--- config.mk ---
export PLATFORM = ihp-sg13g2
export DESIGN_NAME = seg7_scan_ctrl
export DESIGN_NICKNAME = d
export VERILOG_FILES = /design/src/rtl/seg7_scan_ctrl.sv
export SDC_FILE = /design/constraint.sdc
export NUM_CORES = 1
export LEC_CHECK = 0
export BUFFER_PORTS_ARGS = -buffer_cell sg13g2_buf_2
export CORE_UTILIZATION = 57
export DETAILED_ROUTE_END_ITERATION = 7
export GPL_TIMING_DRIVEN = 0
export PLACE_DENSITY = 0.81
export SLEW_MARGIN = 10
export SYNTH_ARGS = -nofsm -noshare
export SYNTH_HDL_FRONTEND = slang
export SYNTH_SLANG_ARGS = --single-unit
--- constraint.sdc ---
create_clock -name clk -period 1.8 [get_ports clk]
set_input_delay 0.18 -clock clk [delete_from_list [all_inputs] [get_ports clk]]
set_output_delay 0.18 -clock clk [all_outputs]
set_load 0.03 [all_outputs]
--- src/rtl/seg7_scan_ctrl.sv ---
`default_nettype none
// ============================================================================
// seg7_scan_ctrl : multiplexed 7-seg scanner, blanking gap between digits
// Rev 1.0
// ============================================================================
module seg7_scan_ctrl #(
  parameter int NUM_DIG = 4,
  parameter int DWELL   = 1000,
  parameter int BLANK   = 8
) (
  input  logic                   clk,
  input  logic                   reset_n,
  input  logic                   iEn,
  input  logic                   iLoad,
  input  logic [4*NUM_DIG-1:0]   iData,
  output logic [3:0]             oHex,
  output logic [NUM_DIG-1:0]     oDigitSel,
  output logic                   oBlank,
  output logic                   oFrame
);

  localparam int CNT_MAX = (DWELL > BLANK) ? DWELL : BLANK;
  localparam int CW      = $clog2(CNT_MAX + 1);
  localparam int IW      = $clog2(NUM_DIG);

  localparam logic [1:0] S_IDLE  = 2'd0;
  localparam logic [1:0] S_BLANK = 2'd1;
  localparam logic [1:0] S_SHOW  = 2'd2;

  localparam logic [CW-1:0] BLANK_LAST = CW'(BLANK - 1);
  localparam logic [CW-1:0] DWELL_LAST = CW'(DWELL - 1);
  localparam logic [IW-1:0] IDX_LAST   = IW'(NUM_DIG - 1);

  logic [1:0]             state_q, state_d;
  logic [IW-1:0]          idx_q, idx_d;
  logic [CW-1:0]          cnt_q, cnt_d;
  logic                   wrap;

  logic [4*NUM_DIG-1:0]   active_q, active_d;
  logic [4*NUM_DIG-1:0]   shadow_q, shadow_d;
  logic                   pending_q, pending_d;

  logic [3:0]             hex_q, hex_d;
  logic [NUM_DIG-1:0]     sel_q, sel_d;
  logic                   blank_q, blank_d;
  logic                   frame_q, frame_d;

  // State register
  always_ff @(posedge clk or negedge reset_n) begin
    if (!reset_n) begin
      state_q <= S_IDLE;
      idx_q   <= '0;
      cnt_q   <= '0;
    end else begin
      state_q <= state_d;
      idx_q   <= idx_d;
      cnt_q   <= cnt_d;
    end
  end

  // Next-state logic
  always_comb begin
    state_d = state_q;
    idx_d   = idx_q;
    cnt_d   = cnt_q;
    wrap    = 1'b0;
    case (state_q)
      S_IDLE: begin
        idx_d = '0;
        cnt_d = '0;
        if (iEn) state_d = S_BLANK;
      end
      S_BLANK: begin
        if (!iEn) begin
          state_d = S_IDLE;
          idx_d   = '0;
          cnt_d   = '0;
        end else if (cnt_q == BLANK_LAST) begin
          state_d = S_SHOW;
          cnt_d   = '0;
        end else begin
          cnt_d = cnt_q + CW'(1);
        end
      end
      S_SHOW: begin
        if (!iEn) begin
          state_d = S_IDLE;
          idx_d   = '0;
          cnt_d   = '0;
        end else if (cnt_q == DWELL_LAST) begin
          state_d = S_BLANK;
          cnt_d   = '0;
          if (idx_q == IDX_LAST) begin
            idx_d = '0;
            wrap  = 1'b1;
          end else begin
            idx_d = idx_q + IW'(1);
          end
        end else begin
          cnt_d = cnt_q + CW'(1);
        end
      end
      default: begin
        state_d = S_IDLE;
        idx_d   = '0;
        cnt_d   = '0;
      end
    endcase
  end

  // Active data only changes while idle or on the frame-boundary cycle
  always_comb begin
    active_d  = active_q;
    shadow_d  = shadow_q;
    pending_d = pending_q;
    if (iLoad) begin
      shadow_d  = iData;
      pending_d = 1'b1;
    end
    if ((state_q == S_IDLE) || frame_q) begin
      if (iLoad)          active_d = iData;
      else if (pending_q) active_d = shadow_q;
      pending_d = 1'b0;
    end
  end

  // Output logic: computed from next state so registered outputs track state_q
  always_comb begin
    frame_d = wrap;
    blank_d = (state_d != S_SHOW);
    sel_d   = '1;
    if (state_d == S_SHOW) sel_d[idx_d] = 1'b0;
    hex_d   = (state_d == S_IDLE) ? 4'h0 : active_d[{idx_d, 2'b00} +: 4];
  end

  always_ff @(posedge clk or negedge reset_n) begin
    if (!reset_n) begin
      active_q  <= '0;
      shadow_q  <= '0;
      pending_q <= 1'b0;
      hex_q     <= 4'h0;
      sel_q     <= '1;
      blank_q   <= 1'b1;
      frame_q   <= 1'b0;
    end else begin
      active_q  <= active_d;
      shadow_q  <= shadow_d;
      pending_q <= pending_d;
      hex_q     <= hex_d;
      sel_q     <= sel_d;
      blank_q   <= blank_d;
      frame_q   <= frame_d;
    end
  end

  assign oHex      = hex_q;
  assign oDigitSel = sel_q;
  assign oBlank    = blank_q;
  assign oFrame    = frame_q;

endmodule
`default_nettype wire
==> results of run 1 <==
[cells in the mapped netlist (all sizes together)]
| master | n | area, um2 |
|---|---|---|
| nor3 | 7 | 63.50 |
| and2 | 2 | 18.14 |
| nand3b | 2 | 25.40 |
| or2 | 2 | 18.14 |
| nand2b | 4 | 36.29 |
| a221oi | 1 | 14.52 |
| a22oi | 6 | 65.09 |
| nor4 | 2 | 21.77 |
| nand4 | 5 | 54.43 |
| nor2b | 1 | 9.072 |
| nor2 | 17 | 130.6 |
| o21ai | 8 | 72.58 |
| and4 | 3 | 45.36 |
| xnor2 | 6 | 87.09 |
| mux2 | 34 | 616.9 |
| inv | 15 | 81.65 |
| buf | 8 | 108.9 |
| nand3 | 2 | 18.14 |
| dfrbpq | 57 | 2792 |
| xor2 | 3 | 43.55 |
| a21oi | 8 | 78.02 |
| and3 | 3 | 38.10 |
| nand2 | 9 | 65.32 |
[worst max-delay path by stage]
stage,start,end,slack (ns),cells past startpoint
finish,state_q[0],oHex[1],0.13,8
global placement,cnt_q[0],oHex[1],0.27,7
floorplan,cnt_q[0],oHex[1],0.50,7
CTS,state_q[1],oHex[1],0.12,10
global route,state_q[0],oHex[1],0.004,8
detailed placement,iLoad,oHex[1],0.03,10
[critical path, delay by kind of cell (launching register included)]
family	cells	cell delay, ns
buf+inv	2	0.20
simple gates	3	0.61
compound gates	3	0.52
flops	1	0.19
[logic make-up after synthesis]
logic type	Yosys count	synth area share, %
muxes	34	13.69
and+or+nand+nor	59	12.08
DFF	57	61.98
buffers and inverters	23	4.229
xor gates and xnor gates	9	2.900
AOI/OAI and AO/OA	23	5.110
[flip-flops by register name, summed over array words and instances (netlist names)]
| signal | cells |
|---|---|
| oBlank | 1 |
| idx_q | 2 |
| shadow_q | 16 |
| oHex | 4 |
| oDigitSel | 4 |
| oFrame | 1 |
| state_q | 2 |
| cnt_q | 10 |
| active_q | 16 |
| pending_q | 1 |
[report_power, final]
group	internal, mW	switching (mW)
Sequential	1.84	0.0202
Combinational	0.102	0.103
Clock	0.679	0.363
Total	2.62	0.486
[layout by cell type (no fill, tap or decap), types with 7 or more instances in the layout]
cell      count
dfrbpq_1     57
o21ai_1       8
a21oi_1       7
nor2_1       15
nand2_1       9
mux2_1       34
buf_8        18
buf_1        16
inv_1        22
buf_2        31
nor3_1        7
[final cells by class]
| class | count | area [um2] |
|---|---|---|
| flip-flops and latches | 57 | 2792 |
| fillers | 367 | 2379 |
| multi-input cells | 125 | 1522 |
| clock buffers | 17 | 391.9 |
| repair buffers | 43 | 364.7 |
| plain buffers | 8 | 108.9 |
| inverters | 15 | 81.65 |
| clock inverters | 7 | 38.10 |
[layer usage]
metal	track usage, %	wire length, um	up-vias
Metal5	0	0	-
Metal4	0.2768	244	0
Metal3	9.744	2841	29
Metal2	18.63	3845	754
Metal1	-	-	883
[through the flow]
step | hold WS (ns) | util, % | worst slack [ns] | instances | area [um2]
after floorplan | 0.2646 | - | 0.5011 | 205 | 4505
after global placement | 0.2599 | 61.98 | 0.2673 | 233 | 4759
after detailed placement | 0.2689 | 63.40 | 0.02800 | 248 | 4868
after CTS | 0.04813 | 69.00 | 0.1205 | 272 | 5298
after global routing | 0.02729 | 69.02 | 0.003547 | 272 | 5300
final | 0.06151 | 69.02 | 0.1290 | 272 | 5300
==> impl_metrics.csv, run 1 <==
group,metric,value,unit
logic_synthesis,synth_cell_types,29,
timing,fin_tns_setup,0,ns
clock_network,clk_path_buf_depth,2,
timing,clock_skew,0.007335,ns
clock_network,h-tree-depth,4,
detailed_routing,drtIter0Drc,117,
timing,drv_slew,0,
detailed_routing,routed_wl,6930,um
logic_synthesis,netlist_instances,205,
finish,drive_above_1_share,20.59,%
placed_design,dp_hpwl,5145,um
critical_path,path_cells,"buf_8 -> buf_1 -> nand2b_1 -> nor2_2 -> nand4_1 -> o21ai_1 -> a22oi_1 -> a221oi_1",
logic_synthesis,ys_seq_area_share,61.98,%
pwr,power,3.111,mW
global_routing,antenna_found_initial,0,
placed_design,port_buffers,28,
timing,tightest_slew,0.2801,ns
logic_synthesis,avgSynthCellArea,21.98,um2
critical_path,worst-setup-path-type,"flip-flop to flip-flop",
floorplanning,fp.dieW,123.9,um
timing,max_freq,0.5985,GHz
floorplanning,core-area,0.007679,mm2
global_routing,grt_pass1_vias,1815,
floorplanning,die-area,0.01535,mm2
floorplanning,start_util,58.67,%
finish,n_antenna_cell,0,
global_routing,gr-total-overflow,0,
timing,period_minus_slack,1.671,ns
pwr,p_per_area,587.1,mW/mm2
floorplanning,num_rows,23,
run_status,violations,"max-fanout violations",
detailed_routing,vias,1666,
global_routing,grt_max_degree,17,
clock_network,cts_setup_buffers,0,
finish,num-nets-final,287,
detailed_routing,ant_nets,0,
global_routing,grt_first_pass_wirelength,11400,um
floorplanning,tapcell.inserted,0,
clock_network,cts_buffers,17,
clock_network,clock_sinks,57,
critical_path,crit_path_end_kind,"flip-flop",
timing,grt_setup_unrepaired,"false",
critical_path,r2r_start,"state_q[0]",
detailed_routing,drc_errors,0,
hold_path,min_to,"shadow_q[14]",
timing,period_share,92.83,%
hold_path,min_path_cells,2,
critical_path,cp.arrival,1.84,ns
critical_path,r2r-end,"oHex[1]",
critical_path,cp_max_fo,8,
detailed_routing,viasPerCell,6.125,
critical_path,cp.required,1.97,ns
logic_synthesis,synth_seq_cells,57,
hold_path,hold_path_class,"primary input to flip-flop",
finish,area_delta_synth_final,17.64,%
clock_network,root_buffer,"buf_4",
critical_path,r2r_setup_slack,0.13,ns
clock_network,worstSkewPairLatency,0.33,ns
flow_run,drv_cap,0,
timing,slew_headroom,88.83,%
floorplanning,pin_count,30,
critical_path,max_stage_delay,0.30,ns
logic_synthesis,synthesis.nets,225,
placed_design,gp_congestion,0.4716,
timing,drv_fanout,1,
clock_network,cts_tree,"built",
global_routing,grtUsageTotal,6.855,%
hold_path,hp-start,"iData[14]",
timing,setup_viol,0,
critical_path,start_kind,"flip-flop",
run_status,status,"finished with violations",
detailed_routing,drt-pass1-iter-count,4,
pwr,leakagePower,182.5,nW
timing,final_hold_viol_count,0,
critical_path,r2r_cells,8,
pwr,ir_drop,3.980,mV
critical_path,critPathSlowestCell,"nand4_1",
clock_network,postCtsResizedCells,0,
floorplanning,die_h,123.9,um
clock_network,clk_pin_slew,0.03,ns
detailed_routing,wl_per_cell,25.48,um
logic_synthesis,ys_warn_count,1,
clock_network,hold_buffers,0,
logic_synthesis,synth_area,0.004505,mm2
No activity file was read; power rests on OpenSTA's default activity.
==> inputs of run 2 (changes only) <==
clock period = 1.9 ns   (was 1.8 ns; I/O delays follow)
==> impl_metrics.csv, run 2 (synthesis gave the netlist of run 1 again) <==
group,metric,value,unit
run_status,status,"finished with violations",
run_status,violations,"max-fanout violations",
critical_path,crit_path_end_kind,"flip-flop",
global_routing,grtUsageTotal,6.855,%
finish,reg.largest.list,"active_q x16, shadow_q x16, cnt_q x10",
global_routing,grt_max_degree,17,
timing,slew_headroom,88.43,%
critical_path,cp_max_fo,8,
clock_network,hold_buffers,0,
floorplanning,die-area,0.01535,mm2
flow_run,drv_cap,0,
finish,area_delta_synth_final,17.60,%
timing,fin_tns_setup,0,ns
placed_design,dp_hpwl,5145,um
detailed_routing,vias,1675,
floorplanning,start_util,58.67,%
detailed_routing,viasPerCell,6.158,
hold_path,hold_path_class,"primary input to flip-flop",
timing,grt_setup_unrepaired,"false",
timing,period_share,89.04,%
floorplanning,pin_count,30,
clock_network,h-tree-depth,4,
floorplanning,num_rows,23,
pwr,p_per_area,556.2,mW/mm2
timing,drv_slew,0,
floorplanning,tapcell.inserted,0,
floorplanning,core-area,0.007679,mm2
clock_network,postCtsResizedCells,0,
placed_design,port_buffers,28,
clock_network,clk_pin_slew,0.03,ns
detailed_routing,ant_nets,0,
clock_network,clock_sinks,57,
detailed_routing,routed_wl,6928,um
pwr,leakagePower,182.4,nW
pwr,ir_drop,3.770,mV
global_routing,grt_pass1_vias,1815,
global_routing,antenna_found_initial,0,
finish,final_common_cell,"dfrbpq_1",
clock_network,clk_path_buf_depth,2,
detailed_routing,drt-pass1-iter-count,4,
finish,layout_common_cells,"dfrbpq_1, mux2_1, buf_2",
timing,clock_skew,0.006674,ns
detailed_routing,drtIter0Drc,101,
finish,n_antenna_cell,0,
detailed_routing,drc_errors,0,
clock_network,worstSkewPairLatency,0.33,ns
floorplanning,fp.dieW,123.9,um
clock_network,cts_setup_buffers,0,
timing,period_minus_slack,1.692,ns
finish,drive_above_1_share,20.22,%
critical_path,cp.arrival,1.86,ns
global_routing,grt_first_pass_wirelength,11400,um
critical_path,start_kind,"flip-flop",
timing,fin_hold_ws,0.07175,ns
critical_path,cp.required,2.07,ns
timing,drv_fanout,1,
critical_path,worst-setup-path-type,"flip-flop to flip-flop",
clock_network,cts_tree,"built",
clock_network,root_buffer,"buf_4",
timing,setup_viol,0,
timing,max_freq,0.5911,GHz
clock_network,cts_buffers,17,
timing,final_hold_viol_count,0,
timing,tightest_slew,0.2902,ns
placed_design,gp_congestion,0.4716,
global_routing,gr-total-overflow,0,
finish,num-nets-final,287,
detailed_routing,wl_per_cell,25.47,um
floorplanning,die_h,123.9,um
## run 2: cell types whose count changed in the layout (fill, tap and decap cells not counted)
cell,before,now
buf_1,16,17
buf_2,31,30
## run 2: stage by stage
step / instances / area (um2) / worst slack [ns] / power, mW / utilization [%]
2_1_floorplan: 205 / 4505 / 0.6011 / 1.898 / -
3_3_place_gp: 233 / 4759 / 0.3673 / 1.959 / 61.98
3_5_place_dp: 248 / 4868 / 0.1180 / 1.972 / 63.40
4_1_cts: 272 / 5298 / 0.2205 / 2.968 / 69.00
5_1_grt: 272 / 5298 / 0.07726 / 3.041 / 69.00
6_report: 272 / 5298 / 0.2083 / 2.947 / 69.00
## run 2: report_power, final
group	total, mW	internal, mW	switching (mW)
Clock	0.987	0.643	0.344
Combinational	0.193	0.0961	0.0970
Sequential	1.77	1.75	0.0193
## run 2: critical path, stage by stage, from the launching register on
cell	delay (ns)
dfrbpq_1	0.19
buf_8	0.08
buf_1	0.12
nand2b_1	0.17
nor2_2	0.15
nand4_1	0.31
o21ai_1	0.19
a22oi_1	0.13
a221oi_1	0.20
## run 2: final timing paths
kind                            start           end  slack [ns]  cells after the start
max                        state_q[0]       oHex[1]        0.21                      8
min                          iData[5]   shadow_q[5]        0.07                      2
max reg2reg                state_q[0]       oHex[1]        0.21                      8
min reg2reg                    oFrame     pending_q        0.27                      1
max in group asynchronous     reset_n  shadow_q[12]        1.22                      4
min in group asynchronous     reset_n    state_q[1]        0.19                      2
## run 2: area by class of cell
class                   instances  area, um2
clock buffers                  17      391.9
clock inverters                 7      38.10
plain buffers                   8      108.9
fillers                       368       2380
inverters                      15      81.65
multi-input cells             125       1522
repair buffers                 43      362.9
flip-flops and latches         57       2792
## run 2: per-layer routing
| layer | wire length, um | GRT usage [%] | vias up | share of wire, % |
|---|---|---|---|---|
| Metal3 | 2796 | 9.744 | 38 | 40 |
| Metal5 | 15 | 0 | - | 0.22 |
| Metal1 | - | - | 882 | - |
| Metal2 | 3931 | 18.63 | 751 | 57 |
| Metal4 | 185 | 0.2768 | 4 | 2.7 |
==> inputs of run 3 (changes only) <==
CELL_PAD_IN_SITES_DETAIL_PLACEMENT = 1   (was not set)
CELL_PAD_IN_SITES_GLOBAL_PLACEMENT = 2   (was not set)
CORE_UTILIZATION = 41   (was 57)
PLACE_DENSITY = not set   (was 0.81)
PLACE_DENSITY_LB_ADDON = 0.1   (was not set)
==> impl_metrics.csv, run 3 (synthesis gave the netlist of run 1 again) <==
group,metric,value,unit
run_status,status,"finished with violations",
run_status,violations,"max-fanout violations",
timing,grt_setup_unrepaired,"false",
critical_path,cp_max_fo,8,
floorplanning,die-area,0.01955,mm2
critical_path,cp.required,2.09,ns
detailed_routing,drt-pass1-iter-count,4,
placed_design,gp_congestion,0.4510,
clock_network,cts_buffers,17,
floorplanning,tapcell.inserted,0,
critical_path,worst-setup-path-type,"flip-flop to flip-flop",
global_routing,grtUsageTotal,6.069,%
global_routing,grt_max_degree,17,
finish,drive_above_1_share,20.30,%
critical_path,critPathSlowestCell,"nand4_1",
placed_design,port_buffers,28,
clock_network,root_buffer,"buf_4",
floorplanning,num_rows,27,
timing,setup_viol,0,
detailed_routing,wl_per_cell,28.94,um
finish,n_antenna_cell,0,
global_routing,gr-total-overflow,0,
placed_design,dp_hpwl,5839,um
clock_network,clk_path_buf_depth,2,
timing,clock_skew,0.003978,ns
pwr,p_per_area,561.0,mW/mm2
detailed_routing,drc_errors,0,
placed_design,placed_area,0.004861,mm2
critical_path,max_stage_delay,0.30,ns
finish,reg.largest.list,"active_q x16, shadow_q x16, cnt_q x10",
global_routing,grt_pass1_vias,1854,
floorplanning,pin_count,30,
detailed_routing,ant_nets,0,
timing,drv_slew,0,
detailed_routing,vias,1664,
timing,period_share,88.75,%
finish,final_common_cell,"dfrbpq_1",
global_routing,grt_first_pass_wirelength,12660,um
floorplanning,fp.dieW,139.8,um
global_routing,antenna_found_initial,0,
detailed_routing,viasPerCell,6.140,
critical_path,r2r-end,"oHex[1]",
clock_network,clk_pin_slew,0.03,ns
timing,tightest_slew,0.2860,ns
floorplanning,core-area,0.01063,mm2
timing,slew_headroom,88.60,%
critical_path,start_kind,"flip-flop",
finish,design_area,0.005291,mm2
timing,fin_hold_ws,0.06783,ns
pwr,leakagePower,346.9,nW
clock_network,h-tree-depth,4,
finish,area_delta_synth_final,17.44,%
timing,final_hold_viol_count,0,
critical_path,r2r_start,"state_q[0]",
clock_network,cts_tree,"built",
hold_path,min_to,"shadow_q[12]",
critical_path,r2r_cells,8,
critical_path,path_cells,"buf_8 -> buf_1 -> nand2b_1 -> nor2_2 -> nand4_1 -> o21ai_1 -> a22oi_1 -> a221oi_1",
finish,fillers,657,
timing,max_freq,0.5930,GHz
critical_path,r2r_setup_slack,0.21,ns
pwr,ir_drop,7.371,mV
clock_network,cts_setup_buffers,0,
finish,layout_common_cells,"dfrbpq_1, mux2_1, buf_2",
critical_path,crit_path_end_kind,"flip-flop",
pwr,power,2.968,mW
clock_network,clock_sinks,57,
hold_path,hp-start,"iData[12]",
floorplanning,die_h,139.8,um
detailed_routing,routed_wl,7844,um
clock_network,hold_buffers,0,
flow_run,drv_cap,0,
timing,fin_tns_setup,0,ns
hold_path,hold_path_class,"primary input to flip-flop",
detailed_routing,drtIter0Drc,63,
critical_path,cp.arrival,1.87,ns
timing,period_minus_slack,1.686,ns
critical_path,startpoint,"state_q[0]",
finish,num-nets-final,286,
clock_network,postCtsResizedCells,0,
timing,drv_fanout,1,
clock_network,worstSkewPairLatency,0.33,ns
hold_path,min_path_cells,2,
floorplanning,start_util,42.38,%
run 3: area by class of cell:
class | instances | area (um2) | share of cell area (%)
flip-flops and latches | 57 | 2792 | 52.78
multi-input cells | 125 | 1522 | 28.77
clock buffers | 17 | 391.9 | 7.407
repair buffers | 42 | 355.6 | 6.722
plain buffers | 8 | 108.9 | 2.058
inverters | 15 | 81.65 | 1.543
clock inverters | 7 | 38.10 | 0.7202
run 3: power by group:
part,switching [mW],internal (mW)
Sequential,0.0204,1.75
Combinational,0.0969,0.0958
Clock,0.364,0.644
Total,0.481,2.49
run 3: how the worst max path moves through the flow:
stage | end | depth (start not counted)
4_1_cts | oHex[1] | 10
5_1_grt | oHex[1] | 8
6_report | oHex[1] | 8
3_3_place_gp | oHex[1] | 7
2_1_floorplan | oHex[1] | 7
3_5_place_dp | oHex[1] | 10
run 3: critical path: cells and delay by family (launching register included):
kind | cells | cell delay [ns]
and+or+nand+nor | 3 | 0.60
DFF | 1 | 0.19
AOI/OAI and AO/OA | 3 | 0.53
buffers and inverters | 2 | 0.20
run 3: routing by layer:
layer | up-vias | routed length (um) | track usage, % | share of wire (%)
Metal5 | - | 0 | 0 | 0
Metal4 | 0 | 79 | 0 | 1.0
Metal3 | 16 | 3023 | 8.369 | 39
Metal2 | 766 | 4741 | 16.98 | 60
Metal1 | 882 | - | - | -
run 3: metrics by stage:
stage                     worst slack (ns)  util, %  instances
after CTS                           0.1775    49.77        271
final                               0.2137    49.77        271
after global routing               0.03609    49.77        271
after detailed placement            0.1413    45.72        247
after floorplan                     0.6011        -        205
after global placement              0.2811    44.77        233
